### src/rtl/fifo_wr_arbiter.sv
// fifo_wr_arbiter
//   Round-robin arbiter that shares the single write port of a FIFO between
//   NUM_REQ valid/ready requesters. A grant is held for a burst of up to
//   BURST_MAX words so that one producer's data stays contiguous in the FIFO.
//   There is no data buffering: the owner's data passes straight to fifo_din.
//
// Ports
//   clk         write-side clock, all logic on posedge
//   reset       synchronous, active-high reset
//   req_valid   per-requester valid
//   req_data    flattened data, requester i owns [i*DATA_WIDTH +: DATA_WIDTH]
//   req_ready   per-requester ready (word accepted this cycle)
//   fifo_full   FIFO full flag
//   fifo_wr_en  FIFO write enable
//   fifo_din    FIFO write data (0 while idle)
//   grant_id    current owner index, valid while busy=1
//   busy        1 while a grant is held
//   wr_count    total words written since reset, wraps at 16 bits
module fifo_wr_arbiter #(
    parameter int DATA_WIDTH = 8,
    parameter int NUM_REQ    = 4,
    parameter int BURST_MAX  = 4
) (
    input  logic                            clk,
    input  logic                            reset,
    input  logic [NUM_REQ-1:0]              req_valid,
    input  logic [NUM_REQ*DATA_WIDTH-1:0]   req_data,
    output logic [NUM_REQ-1:0]              req_ready,
    input  logic                            fifo_full,
    output logic                            fifo_wr_en,
    output logic [DATA_WIDTH-1:0]           fifo_din,
    output logic [$clog2(NUM_REQ)-1:0]      grant_id,
    output logic                            busy,
    output logic [15:0]                     wr_count
);

    localparam int ID_W = $clog2(NUM_REQ);
    localparam int BCW  = $clog2(BURST_MAX + 1);

    typedef enum logic {
        IDLE,
        GRANT
    } state_t;

    state_t          state;
    logic [ID_W-1:0] last_grant;
    logic [BCW-1:0]  burst_cnt;

    logic            owner_valid;
    logic            xfer;
    logic [ID_W-1:0] winner;
    logic            found;
    int unsigned     scan_idx;

    // grant_id doubles as the owner register
    assign owner_valid = req_valid[grant_id];

    // Gated by reset so a word presented in a reset cycle is never written.
    assign xfer = (state == GRANT) && owner_valid && !fifo_full && !reset;

    assign fifo_wr_en = xfer;

    always_comb begin
        req_ready = '0;
        if (xfer) begin
            req_ready[grant_id] = 1'b1;
        end
    end

    always_comb begin
        fifo_din = '0;
        if (state == GRANT) begin
            fifo_din = req_data[32'(grant_id) * DATA_WIDTH +: DATA_WIDTH];
        end
    end

    // Round-robin search starting just after last_grant, wrapping modulo NUM_REQ.
    always_comb begin
        winner   = '0;
        found    = 1'b0;
        scan_idx = 0;
        for (int unsigned i = 1; i <= NUM_REQ; i++) begin
            scan_idx = 32'(last_grant) + i;
            if (scan_idx >= unsigned'(NUM_REQ)) begin
                scan_idx = scan_idx - unsigned'(NUM_REQ);
            end
            if (!found && req_valid[scan_idx[ID_W-1:0]]) begin
                found  = 1'b1;
                winner = scan_idx[ID_W-1:0];
            end
        end
    end

    always_ff @(posedge clk) begin
        if (reset) begin
            state      <= IDLE;
            busy       <= 1'b0;
            grant_id   <= '0;
            burst_cnt  <= '0;
            wr_count   <= '0;
            last_grant <= ID_W'(NUM_REQ - 1);
        end else begin
            case (state)
                IDLE: begin
                    if (found) begin
                        grant_id  <= winner;
                        burst_cnt <= '0;
                        busy      <= 1'b1;
                        state     <= GRANT;
                    end
                end
                GRANT: begin
                    if (!owner_valid) begin
                        // owner dropped valid: release with no write, even if full
                        last_grant <= grant_id;
                        busy       <= 1'b0;
                        state      <= IDLE;
                    end else if (!fifo_full) begin
                        wr_count <= wr_count + 16'd1;
                        if (burst_cnt == BCW'(BURST_MAX - 1)) begin
                            last_grant <= grant_id;
                            busy       <= 1'b0;
                            state      <= IDLE;
                        end else begin
                            burst_cnt <= burst_cnt + 1'b1;
                        end
                    end
                    // full with owner valid: stall, grant and burst_cnt held
                end
                default: begin
                    state <= IDLE;
                    busy  <= 1'b0;
                end
            endcase
        end
    end

endmodule

### config.mk
export PLATFORM = ihp-sg13g2
export DESIGN_NAME = fifo_wr_arbiter
export DESIGN_NICKNAME = d
export VERILOG_FILES = /design/src/rtl/fifo_wr_arbiter.sv
export SDC_FILE = /design/constraint.sdc
export NUM_CORES = 1
export LEC_CHECK = 0
export ABC_AREA = 1
export BUFFER_PORTS_ARGS = -buffer_cell sg13g2_buf_2
export CAP_MARGIN = 0
export CORE_MARGIN = 20
export CORE_UTILIZATION = 54
export CTS_CLUSTER_DIAMETER = 60
export CTS_CLUSTER_SIZE = 8
export DETAILED_ROUTE_END_ITERATION = 10
export PLACE_DENSITY = 0.92
export SYNTH_ARGS = -nofsm -noshare
export SYNTH_HDL_FRONTEND = slang
export SYNTH_SLANG_ARGS = --single-unit
### constraint.sdc
create_clock -name clk -period 3.2 [get_ports clk]
set_input_delay 0.16 -clock clk [delete_from_list [all_inputs] [get_ports clk]]
set_output_delay 0.16 -clock clk [all_outputs]
set_load 0.005 [all_outputs]
---- Yosys cells after proc, flatten, opt, wreduce, memory -nomap -nowiden ----
Index checks and enable logic that the tools add are counted.
operators by class
  $add $sub $neg .......................... 10
  order comparisons ....................... 10
  eq/ne operators ......................... 9
  shift-type cells ........................ 1
  multiplexer cells ....................... 44
  bitwise operators ....................... 2
  reductions and logical operators ........ 17
operators with widths
  kind                                                                                  count
  32-bit by 6-bit indexed part select with 8-bit output                                 1
  2-bit 2-to-1 mux                                                                      11
  1-bit 2-to-1 mux                                                                      18
  16-bit by 1-bit adder with 16-bit output (second input constant)                      1
  2-bit by 3-bit less-than comparator with 1-bit output (second input constant)         5
  3-bit 2-to-1 mux                                                                      4
  1-bit binary-select mux with 2-bit select                                             5
  3-bit greater-or-equal comparator (second input constant)                             3
  3-bit AND reduction                                                                   3
  8-bit 2-to-1 mux                                                                      1
  2-bit inequality test (second input constant)                                         4
  2-bit by 1-bit subtractor with 2-bit output (second input constant)                   4
  1-bit logical AND                                                                     7
  2-bit by 2-bit adder with 3-bit output (second input constant)                        2
  3-bit one-hot mux with 2 select lines                                                 1
  1-bit zero test                                                                       5
  2-bit by 3-bit adder with 4-bit output (second input constant)                        1
  4-bit by 3-bit greater-or-equal comparator with 1-bit output (second input constant)  1
  4-bit 2-to-1 mux                                                                      1
  2-bit by 1-bit inequality test with 1-bit output (second input constant)              2
  1-bit one-hot mux with 2 select lines                                                 2
  4-bit AND reduction                                                                   1
  2-bit by 1-bit adder with 3-bit output (second input constant)                        1
  3-bit by 1-bit adder with 3-bit output (second input constant)                        1
  7 further kinds                                                                       8
storage, ports and cells
  bits in registers ....................... 25
  bits of input ports ..................... 39
  output and inout bits ................... 32
  logic and storage cells ................. 99

---- Longest topological paths before layout ----
Gate-level depths: netlist of the first run.
  depth in word-level cells ............... 17
  gate-level depth with buffers ........... 14
  gate-level depth less buffers ........... 13

---- Least setup slack after synthesis of the first run ----
Ideal clock, no wire load.
  path type ............................... reg-to-reg
  from .................................... reg grant_id[1]
  to ...................................... reg wr_count[15]
  library setup time ...................... 0.119 ns
  data arrival time ....................... 1.220 ns
  data required time ...................... 3.081 ns
  slack ................................... 1.861 ns
  cell stages (with the launch flop) ...... 12
  path buffers ............................ 1
  clock period less this slack ............ 1.339 ns
  path through ............................ dfrbpq_1 > buf_8 > nor2_2 > nand2_2 > nand2_2 > nor2_2 > nor2b_2 > nand4_1 > nor3_2 > nand3_1 > nand2b_1 > nor2b_2
on the way
  longest elaborated chain between the ends .. 3
RTL lines
  item                                       line  source
  start, declared                            32    output logic [$clog2(NUM_REQ)-1:0] grant_id,
  start signal, assigned                     106   grant_id <= winner;
  1-bit binary-select mux with 2-bit select  56    assign owner_valid = req_valid[grant_id];
  1-bit 2-to-1 mux (not written as such)     56
  3-bit AND reduction (no source line)       n/a
  end signal, assigned                       119   wr_count <= wr_count + 16'd1;
  end, declared                              34    output logic [15:0] wr_count
No other way between the ends. The select of a mux whose other input is x is not followed.
A chain may end at the register's enable or synchronous reset.

---- Worst setup path after layout of the first run ----
Same ends and word-level chain as after synthesis.

==> results of run 1 <==
[cells in the final DEF (no fill, tap or decap)]
master and count:
buf_4 5, dfrbpq_1 25, a221oi_1 8, nand2b_1 5, and2_1 1, nand4_1 2, nand3_1 6, nor2_2 3
a22oi_1 2, inv_1 40, nand2_1 31, nor3_2 1, nor2b_2 3, nor2b_1 7, nor3_1 16, tiehi 25
a21oi_1 8, nor2_1 39, nor4_1 1, nand2_2 3, buf_2 70, buf_1 8, a21o_1 4, o21ai_1 19
xnor2_1 1
[metal layers]
layer,part of all wire,track usage
Metal5,0,0
Metal4,0.029,0
Metal3,0.39,0.103
Metal2,0.58,0.204
[worst max-delay path: cells and delay by family, from the launching register on]
kind | cells | cell delay [ps]
buffers and inverters | 2 | 210
flip-flops | 1 | 190
AND/OR/NAND/NOR | 9 | 1040
[registers in the layout, indices dropped and copies added (netlist names)]
register	cells
state	1
last_grant	2
wr_count	16
grant_id	2
busy	1
burst_cnt	3
[synthesized netlist by cell type]
library cell / number
nor2_1: 39
inv_1: 37
nand2_1: 31
dfrbpq_1: 25
o21ai_1: 19
nor3_1: 16
a21oi_1: 8
a221oi_1: 8
nor2b_1: 7
nand3_1: 6
nand2b_1: 5
a21o_1: 4
buf_1: 3
nand2_2: 3
nor2_2: 3
nor2b_2: 3
a22oi_1: 2
nand4_1: 2
and2_1: 1
buf_2: 1
buf_8: 1
nor3_2: 1
nor4_1: 1
tiehi: 1
xnor2_1: 1
[kinds of logic after synthesis]
group / Yosys count
and+or+nand+nor: 118
buffers and inverters: 42
AOI/OAI and AO/OA: 41
DFF: 25
xor gates and xnor gates: 1
other: 1
[final cells by class]
class	instances	area (sq um)	share of cell area
sequential	25	1220	0.321
clock inverter	3	16.3	0.00428
clock buffer	5	72.6	0.0190
multi-input combinational	160	1430	0.374
tie	25	181	0.0476
inverter	37	201	0.0528
timing repair buffer	78	693	0.182
[worst paths after layout]
path,endpoint,start,cells past startpoint,slack (ps)
max reg2reg,wr_count[15],grant_id[1],11,1640
min,burst_cnt[2],burst_cnt[2],2,290
max,wr_count[15],grant_id[1],11,1640
min reg2reg,burst_cnt[2],burst_cnt[2],2,290
[power groups by stage]
| stage | logic (mW) | clock network, mW | registers [mW] |
|---|---|---|---|
| after CTS | 0.247 | 0.134 | 0.463 |
| after global routing | 0.282 | 0.143 | 0.465 |
| final | 0.249 | 0.128 | 0.463 |
| after detailed placement | 0.246 | 0 | 0.470 |
| after global placement | 0.237 | 0 | 0.468 |
| after floorplan | 0.165 | 0 | 0.466 |
==> key figures, run 1 <==
Floorplanning
  • Io pins: 71
  • # Taps: 0
  • Initial Util: 0.587
  • Die height: 113 microns
  • Die span in x: 113 microns
  • Std cell rows: 18
  • Area of the core: 0.00496 sq mm
  • Full die area: 0.0129 sq mm

Worst setup path
  • CP endpoint kind: flip-flop
  • Worst Path Max Fanout: 8
  • Type of the worst setup path: reg2reg
  • Critical Path Source Type: flip-flop
  • Slowest library cell on the worst path: nand4_1
  • Slowest stage delay, CP: 210 ps
  • Worst path arrival time: 1630 ps
  • WP data required: 3270 ps
  • Worst path cell trace: buf_1 -> inv_1 -> nand3_1 -> nand2_1 -> nor2_2 -> nor2b_2 -> nand4_1 -> nor3_2 -> nand3_1 -> nand2b_1 -> nor2b_2

Routing
  • Final WL: 6.71 mm
  • Metal3 WL post-DR: 2.65 mm
  • Initial DRC count: 83
  • Wire length per cell: 20.2 microns
  • Metal2 WL: 3.87 mm
  • Via density per instance: 5.19
  • Vias: 1,729
  • Routed Antenna Nets: 0
  • Metal4 Routed Length: 194 microns
  • First-pass DRT Iterations: 4
  • Residual DRC: 0

Placed design
  • DP Cell Count: 325
  • GP Congestion: 0.498
  • DP Area: 0.00373 sq mm
  • IO Port Bufs: 70
  • DPL Wire Length: 5.71 mm
  • Dpl ws: 1700 ps

GRT
  • Largest net degree at the start of global routing: 9
  • Vias in the first global route: 1,677
  • Total grt overflow: 0
  • Initial antenna violation count: 0
  • Global-route wire length before repair: 10.3 mm
  • GRT Util Overall: 0.0736

Power and ir drop
  • Int Power: 0.612 mW
  • Sw Share: 0.273
  • Power Dens Cells: 220 mW/mm^2
  • Power Total: 0.841 mW
  • Reg power frac: 0.551
  • Gate power share: 0.296
  • P_sw: 0.229 mW
  • Leakage power: 92.4 nW
  • Max IR drop VDD: 0.00197 V
  • Part of the power in the clock network: 0.153

STA
  • RSZ-0062 raised after global routing: false
  • Setup violators final: 0
  • Slew Limit Fails: 0
  • Layout Skew: 8.13 ps
  • Max Clk Rate: 0.643 GHz
  • Hold WS: 287 ps
  • Worst Tran Pin Value: 203 ps
  • Pins over their fanout limit: 0
  • Final worst setup slack: 1640 ps
  • Hold Vio Cnt, Final: 0
  • Post-Route Setup TNS: 0 ps
  • Period Utilization, post-route: 0.486
  • Minimum clock period: 1560 ps
  • Relative slew slack: 0.919

Logic synthesis
  • Top cell type's share of synthesized area: 0.420
  • Synth area leaders: dfrbpq_1 42%, nor2_1 9.7%, nand2_1 7.7%
  • Largest family of logic cells by synthesized area: simple AND/OR/NAND/NOR gates
  • Xor and xnor area share after synthesis: 0.00498
  • Yosys cell types: 25
  • Post-synthesis sequential area ratio: 0.420
  • Post-synthesis compound-gate area fraction: 0.149
  • Seq cells post-synth: 25
  • Cells after synthesis: 228
  • Avg Inst Size Synth: 12.8 sq um
  • Ys Warns: 1
  • Post-Syn Area: 0.00291 sq mm
  • Multiplexer share of the synthesized area: 0
  • Simple-Gate Fraction of Synth Area: 0.336
  • Synth area leader: dfrbpq_1

CTS
  • Post-CTS setup buffer count: 0
  • Post-CTS Hold Buffers: 0
  • CTS tree: built
  • Root buf cell: buf_4
  • CTS H-tree lvls: 2
  • Resize count post-CTS: 0
  • Clock latency on the worst-skew pair: 190 ps
  • Clock buffer depth: 2
  • CTS Sinks: 25
  • Num CTS Buffers: 5
  • Clock-pin slew on the worst setup and hold paths: 50 ps

Cells and area
  • Final core occ: 0.769
  • Layout fillers: 237
  • Nets@finish: 371
  • Layout area overhead: 30.9%
  • Final Instance Area: 0.00382 sq mm
  • Final cell count without fillers: 333
  • Layout cell share with drive strength beyond 1: 0.255
  • Diode count: 0

Run
  • MaxCap Viol Count: 0

Min path
  • Hold Path Class: reg2reg

Outcome
  • Status: complete, no violations
Note: power is estimated with default switching activity, not from simulation.
==> run 2, diff against run 1 <==
ABC_AREA = 0   (was 1)
CORE_UTILIZATION = 46   (was 54)
PLACE_DENSITY = 0.82   (was 0.92)
clock period = 1.4 ns   (was 3.2 ns; I/O delays follow)
==> key figures, run 2 <==
Outcome
  • Status: complete, no violations (unchanged)

Placed design
  • DP Cell Count: 294 (was 325)
  • DP Area: 0.00396 sq mm (was 0.00373 sq mm)
  • IO Port Bufs: 70 (unchanged)
  • DPL Wire Length: 5.90 mm (was 5.71 mm)
  • GP Congestion: 0.638 (was 0.498)

GRT
  • Global-route wire length before repair: 11.3 mm (was 10.3 mm)
  • Initial antenna violation count: 0 (unchanged)
  • Vias in the first global route: 1,739 (was 1,677)
  • GRT Util Overall: 0.0661 (was 0.0736)
  • Total grt overflow: 0 (unchanged)
  • Largest net degree at the start of global routing: 9 (unchanged)

Floorplanning
  • Die span in x: 123 microns (was 113 microns)
  • Die height: 123 microns (was 113 microns)
  • Full die area: 0.0151 sq mm (was 0.0129 sq mm)
  • Io pins: 71 (unchanged)
  • Std cell rows: 21 (was 18)
  • # Taps: 0 (unchanged)
  • Initial Util: 0.483 (was 0.587)
  • Area of the core: 0.00655 sq mm (was 0.00496 sq mm)

CTS
  • CTS Sinks: 25 (unchanged)
  • CTS tree: built (unchanged)
  • Clock buffer depth: 2 (unchanged)
  • Clock latency on the worst-skew pair: 200 ps (was 190 ps)
  • Num CTS Buffers: 5 (unchanged)
  • Post-CTS Hold Buffers: 0 (unchanged)
  • Root buf cell: buf_4 (unchanged)
  • CTS H-tree lvls: 2 (unchanged)
  • Clock-pin slew on the worst setup and hold paths: 50 ps (about the same)

STA
  • Max Clk Rate: 0.796 GHz
  • Minimum clock period: 1260 ps
  • RSZ-0062 raised after global routing: false (unchanged)
  • Setup violators final: 0 (unchanged)
  • Post-Route Setup TNS: 0 ps (unchanged)
  • Worst Tran Pin Value: 235 ps (was 203 ps)
  • Pins over their fanout limit: 0 (unchanged)
  • Slew Limit Fails: 0 (unchanged)
  • Period Utilization, post-route: 0.898
  • Layout Skew: 4.72 ps (was 8.13 ps)
  • Relative slew slack: 0.906 (was 0.919)
  • Hold Vio Cnt, Final: 0 (unchanged)

Routing
  • Metal2 WL: 3.62 mm (was 3.87 mm)
  • Residual DRC: 0 (unchanged)
  • Initial DRC count: 82 (was 83)
  • Final WL: 7.17 mm (was 6.71 mm)
  • First-pass DRT Iterations: 4 (unchanged)
  • Top routing layer in use: Metal4 (unchanged)
  • Wire length per cell: 23.7 microns (was 20.2 microns)
  • Routed Antenna Nets: 0 (unchanged)
  • Metal3 WL post-DR: 3.40 mm (was 2.65 mm)
  • Vias: 1,712 (was 1,729)
  • Via density per instance: 5.67 (was 5.19)
  • Metal4 Routed Length: 147 microns (was 194 microns)

Power and ir drop
  • Power Dens Cells: 384 mW/mm^2 (was 220 mW/mm^2)
  • Power Total: 1.56 mW (was 0.841 mW)
  • Max IR drop VDD: 0.00283 V (was 0.00197 V)
  • Leakage power: 175 nW (was 92.4 nW)

Logic synthesis
  • Post-synthesis sequential area ratio: 0.387 (was 0.420)
  • Yosys cell types: 30 (was 25)
  • Top-count cell post-synth: dfrbpq_1 (was nor2_1)
  • Post-synth top cells: 25 x dfrbpq_1, 20 x nor2_1, 17 x a21oi_1, 12 x mux2_1, 12 x nand2_1 (was 39 x nor2_1, 37 x inv_1, 31 x nand2_1, 25 x dfrbpq_1, 19 x o21ai_1)
  • Ys Warns: 1 (unchanged)
  • Avg Inst Size Synth: 15.9 sq um (was 12.8 sq um)
  • Ys flop type: dfrbpq_1 (unchanged)
  • Top cell type's share of synthesized area: 0.387 (was 0.420)
  • Post-Syn Area: 0.00316 sq mm (was 0.00291 sq mm)
  • Seq cells post-synth: 25 (unchanged)
  • Synth area leaders: dfrbpq_1 39%, mux4_1 9.6%, mux2_1 6.9% (was dfrbpq_1 42%, nor2_1 9.7%, nand2_1 7.7%)
  • Synth area leader: dfrbpq_1 (unchanged)
  • Cells after synthesis: 199 (was 228)

Worst setup path
  • Worst path arrival time: 1190 ps (was 1630 ps)
  • Worst Path Max Fanout: 8 (unchanged)
  • Worst reg2reg path depth: 5 (was 11)
  • CP endpoint kind: output port (was flip-flop)
  • R2R Path Start: wr_count[3] (was grant_id[1])
  • Type of the worst setup path: reg2out (was reg2reg)
  • FF-to-FF setup slack: 150 ps (was 1640 ps)
  • Critical Path Source Type: flip-flop (unchanged)
  • WP data required: 1330 ps (was 3270 ps)
  • Reg2Reg Capture Point: wr_count[14] (was wr_count[15])

Cells and area
  • Final cell count without fillers: 302 (was 333)
  • Largest regs: wr_count (16), burst_cnt (3) (unchanged)
  • Final core occ: 0.618 (was 0.769)
  • Top reg by flops: wr_count (unchanged)
  • Flip-flop count of the largest register after layout: 16 (unchanged)
  • Final Instance Area: 0.00405 sq mm (was 0.00382 sq mm)
  • Nets@finish: 340 (was 371)
  • Layout area overhead: 28.1% (was 30.9%)
  • Diode count: 0 (unchanged)
  • Most frequent cells in the layout: 71 x buf_2, 25 x dfrbpq_1, 25 x tiehi (was 70 x buf_2, 40 x inv_1, 39 x nor2_1)
  • Most common cell after layout, fill and taps aside: buf_2 (unchanged)
  • Layout cell share with drive strength beyond 1: 0.258 (was 0.255)

Min path
  • Hold path startpoint: reset (was burst_cnt[2])
  • Hold EP: wr_count[9] (was burst_cnt[2])
  • Hold path depth: 3 (was 2)
  • Hold Path Class: in2reg (was reg2reg)

Run
  • MaxCap Viol Count: 0 (unchanged)
-- run 2: cell types whose count changed in the layout (fill, tap and decap cells not counted), moves of 5 or more --
cell      delta
nor2_1      -19
nor3_1       -6
and2_1       +8
a21oi_1      +9
mux4_1       +8
o21ai_1     -10
nand2_1     -19
inv_1       -27
nor4_1       +5
mux2_1      +12
a221oi_1     -8
-- run 2: layout make-up --
type	count	area, sq um
Multi-Input combinational cell	151	1770
Fill cell	355	2500
Tie cell	25	181
Clock inverter	3	16.3
Timing Repair Buffer	83	731
Clock buffer	5	72.6
Inverter	10	54.4
Sequential cell	25	1220
-- run 2: timing repair --
action,4_1_cts,5_1_grt
resized for setup,1,0
setup buffers,0,0
setup endpoints to repair,3,0
-- run 2: how the worst max path moves through the flow --
stage                start      endpoint  slack, ps
2_1_floorplan  grant_id[1]  burst_cnt[1]        220
3_3_place_gp   wr_count[3]  wr_count[14]        200
3_5_place_dp   grant_id[1]  wr_count[13]        170
4_1_cts        grant_id[1]   fifo_din[6]        120
5_1_grt        grant_id[1]   fifo_din[6]         40
6_report       grant_id[1]   fifo_din[6]        140
-- run 2: logic make-up (layout without fill, tap and decap cells) --
group                     Yosys count  count (layout)  share of synthesized area
and+or+nand+nor                    94              94                      0.273
other                               1              25                    0.00229
muxes                              21              21                      0.172
xor gates and xnor gates            3               3                     0.0138
AOI/OAI and AO/OA                  33              33                      0.102
buffers and inverters              22             101                     0.0511
DFF                                25              25                      0.387
-- run 2: power breakdown --
group          internal [mW]  total [mW]  switching (mW)
logic                  0.142       0.268           0.126
registers              0.984       0.997          0.0136
clock network          0.138       0.291           0.153
total                   1.26        1.56           0.292
-- run 2: metal layers --
metal   GRT usage  up-vias
Metal1          -      912
Metal2      0.163      773
Metal3      0.108       27
Metal4          0        0
Metal5          0        -
-- run 2: per-stage QoR --
| step | hold slack, ps | setup slack, ps |
|---|---|---|
| detailed placement | 303 | 170 |
| CTS | 141 | 121 |
| finish | 148 | 143 |
| floorplan | 231 | 223 |
| global route | 144 | 40.8 |
| global placement | 300 | 202 |
-- run 2: critical path, cell delays in order, from the launching register on --
cell	delay (ps)
dfrbpq_1	220
buf_1	190
buf_1	240
mux4_1	190
and2_1	80
buf_2	80
==> run 3, diff against run 2 <==
clock period = 1 ns   (was 1.4 ns; I/O delays follow)
==> key figures, run 3 (synthesis gave the netlist of run 2 again) <==
Cells and area
  • Nets@finish: 399 (was 340)
  • Layout fillers: 295 (was 355)
  • Layout area overhead: 52.3% (was 28.1%)
  • Diode count: 0 (unchanged)
  • Most frequent cells in the layout: 77 x buf_2, 54 x buf_1, 25 x tiehi (was 71 x buf_2, 25 x dfrbpq_1, 25 x tiehi)
  • Largest regs: wr_count (16), burst_cnt (3) (unchanged)
  • Flip-flop count of the largest register after layout: 16 (unchanged)
  • Final cell count without fillers: 361 (was 302)
  • Layout cell share with drive strength beyond 1: 0.341 (was 0.258)
  • Top reg by flops: wr_count (unchanged)
  • Most common cell after layout, fill and taps aside: buf_2 (unchanged)

GRT
  • Largest net degree at the start of global routing: 9 (unchanged)
  • Vias in the first global route: 1,863 (was 1,739)
  • Total grt overflow: 0 (unchanged)
  • Initial antenna violation count: 0 (unchanged)
  • GRT Util Overall: 0.0711 (was 0.0661)
  • Global-route wire length before repair: 12.2 mm (was 11.3 mm)

Power and ir drop
  • Sw Share: 0.197 (was 0.188)
  • Leakage power: 143 nW (was 175 nW)
  • Part of the power in the clock network: 0.182 (was 0.187)
  • P_sw: 0.454 mW (was 0.292 mW)
  • Power Total: 2.30 mW (was 1.56 mW)
  • Reg power frac: 0.606 (was 0.641)
  • Gate power share: 0.213 (was 0.172)
  • Max IR drop VDD: 0.00394 V (was 0.00283 V)
  • Int Power: 1.85 mW (was 1.26 mW)
  • Power Dens Cells: 478 mW/mm^2 (was 384 mW/mm^2)

Floorplanning
  • Area of the core: 0.00655 sq mm (unchanged)
  • Std cell rows: 21 (unchanged)
  • Die span in x: 123 microns (unchanged)
  • Initial Util: 0.483 (unchanged)
  • Io pins: 71 (unchanged)
  • Full die area: 0.0151 sq mm (unchanged)
  • Die height: 123 microns (unchanged)
  • # Taps: 0 (unchanged)

CTS
  • Root buf cell: buf_4 (unchanged)
  • CTS tree: built (unchanged)
  • Clock-pin slew on the worst setup and hold paths: 50 ps (about the same)
  • CTS Sinks: 25 (unchanged)
  • Clock buffer depth: 2 (unchanged)
  • Post-CTS Hold Buffers: 0 (unchanged)
  • CTS H-tree lvls: 2 (unchanged)
  • Num CTS Buffers: 5 (unchanged)
  • Clock latency on the worst-skew pair: 190 ps (was 200 ps)

STA
  • Layout Skew: 1.35 ps (was 4.72 ps)
  • Post-Route Setup TNS: -2030 ps (was 0 ps)
  • Slew Limit Fails: 0 (unchanged)
  • Max Clk Rate: 0.892 GHz
  • Minimum clock period: 1120 ps
  • Hold WS: 140 ps (was 148 ps)
  • Worst Tran Pin Value: 212 ps (was 235 ps)
  • Setup violators final: 29 (was 0)
  • Relative slew slack: 0.915 (was 0.906)
  • Period Utilization, post-route: 1.12
  • Hold Vio Cnt, Final: 0 (unchanged)
  • Pins over their fanout limit: 0 (unchanged)
  • Final worst setup slack: -120 ps (was 143 ps)
  • RSZ-0062 raised after global routing: true (was false)

Placed design
  • DP Cell Count: 335 (was 294)
  • Dpl ws: -161 ps (was 170 ps)
  • GP Congestion: 0.643 (was 0.638)
  • IO Port Bufs: 70 (unchanged)
  • DPL Wire Length: 6.36 mm (was 5.90 mm)

Worst setup path
  • Worst reg2reg path depth: 7 (was 5)
  • WP data required: 1080 ps (was 1330 ps)
  • Reg2Reg Capture Point: wr_count[9] (was wr_count[14])
  • FF-to-FF setup slack: -120 ps (was 150 ps)
  • R2R Path Start: grant_id[1] (was wr_count[3])
  • Type of the worst setup path: reg2reg (was reg2out)
  • Worst Path Max Fanout: 4 (was 8)
  • Critical Path Source Type: flip-flop (unchanged)
  • Worst path arrival time: 1200 ps (was 1190 ps)
  • CP endpoint kind: flip-flop (was output port)

Min path
  • Hold path depth: 3 (unchanged)
  • Hold EP: wr_count[15] (was wr_count[9])
  • Hold Path Class: in2reg (unchanged)
  • Hold path startpoint: reset (unchanged)

Routing
  • First-pass DRT Iterations: 4 (unchanged)
  • Via density per instance: 5.36 (was 5.67)
  • Final WL: 8.19 mm (was 7.17 mm)
  • Vias: 1,934 (was 1,712)
  • Wire length per cell: 22.7 microns (was 23.7 microns)
  • Routed Antenna Nets: 0 (unchanged)
  • Residual DRC: 0 (unchanged)
  • Initial DRC count: 113 (was 82)

Outcome
  • Failing checks: negative setup slack
  • Status: complete, but fails checks (was complete, no violations)

Run
  • MaxCap Viol Count: 0 (unchanged)
run 3: cell types whose count changed in the layout (fill, tap and decap cells not counted), moves of 5 or more:
cell      change
nor3_2        +5
nor4_2        +5
dfrbpq_1      -7
a21oi_1       -5
buf_2         +6
dfrbpq_2      +7
buf_1        +42
buf_8         +7
nor4_1        -5
a21oi_2       +5
nor3_1        -5
run 3: timing repair:
action / 4_1_cts / 5_1_grt
cloned: 0 / 0
setup buffers: 13 / 9
gates resized for setup: 22 / 19
setup endpoints to repair: 34 / 36
pin swaps: 9 / 15
run 3: layer usage:
metal / share of wire / wire length [microns] / vias to the layer above / track usage
Metal2: 0.55 / 4490 / 845 / 0.190
Metal1: - / - / 1038 / -
Metal3: 0.43 / 3530 / 51 / 0.106
Metal4: 0.020 / 162 / 0 / 0
Metal5: 0 / 0 / - / 0
run 3: metrics by stage:
step	cell area [sq um]	utilization
floorplan	3420	-
global placement	4350	0.663
detailed placement	4350	0.663
CTS	4670	0.712
global route	4820	0.735
finish	4820	0.735
run 3: cell type report:
type | instances | area (sq um) | area share
multi-input cells | 151 | 1910 | 0.396
repair buffers | 142 | 1340 | 0.279
flip-flops and latches | 25 | 1240 | 0.257
tie cells | 25 | 181 | 0.0377
clock buffers | 5 | 72.6 | 0.0151
inverters | 10 | 54.4 | 0.0113
clock inverters | 3 | 16.3 | 0.00339
run 3: worst max path at each step:
stage | start | end | slack, ps | cells after the start
2_1_floorplan | grant_id[1] | burst_cnt[1] | -130 | 7
6_report | grant_id[1] | wr_count[9] | -120 | 7
5_1_grt | state | wr_count[6] | -200 | 7
3_5_place_dp | grant_id[1] | wr_count[6] | -160 | 6
3_3_place_gp | grant_id[1] | wr_count[6] | -110 | 6
4_1_cts | grant_id[1] | req_ready[1] | -110 | 7
run 3: power by group through the flow:
stage               combinational [mW]  clock, mW  sequential (mW)
floorplan                        0.249          0             1.41
global placement                 0.397          0             1.41
detailed placement               0.409          0             1.41
CTS                              0.458      0.430             1.39
global route                     0.530      0.463             1.39
finish                           0.490      0.418             1.39
run 3: worst max-delay path: stages, from the launching register on:
cell and delay [ps]:
dfrbpq_2 210, mux2_1 150, and3_1 150, nor2_2 70
buf_2 100, buf_8 80, nor3_2 80, mux2_1 180
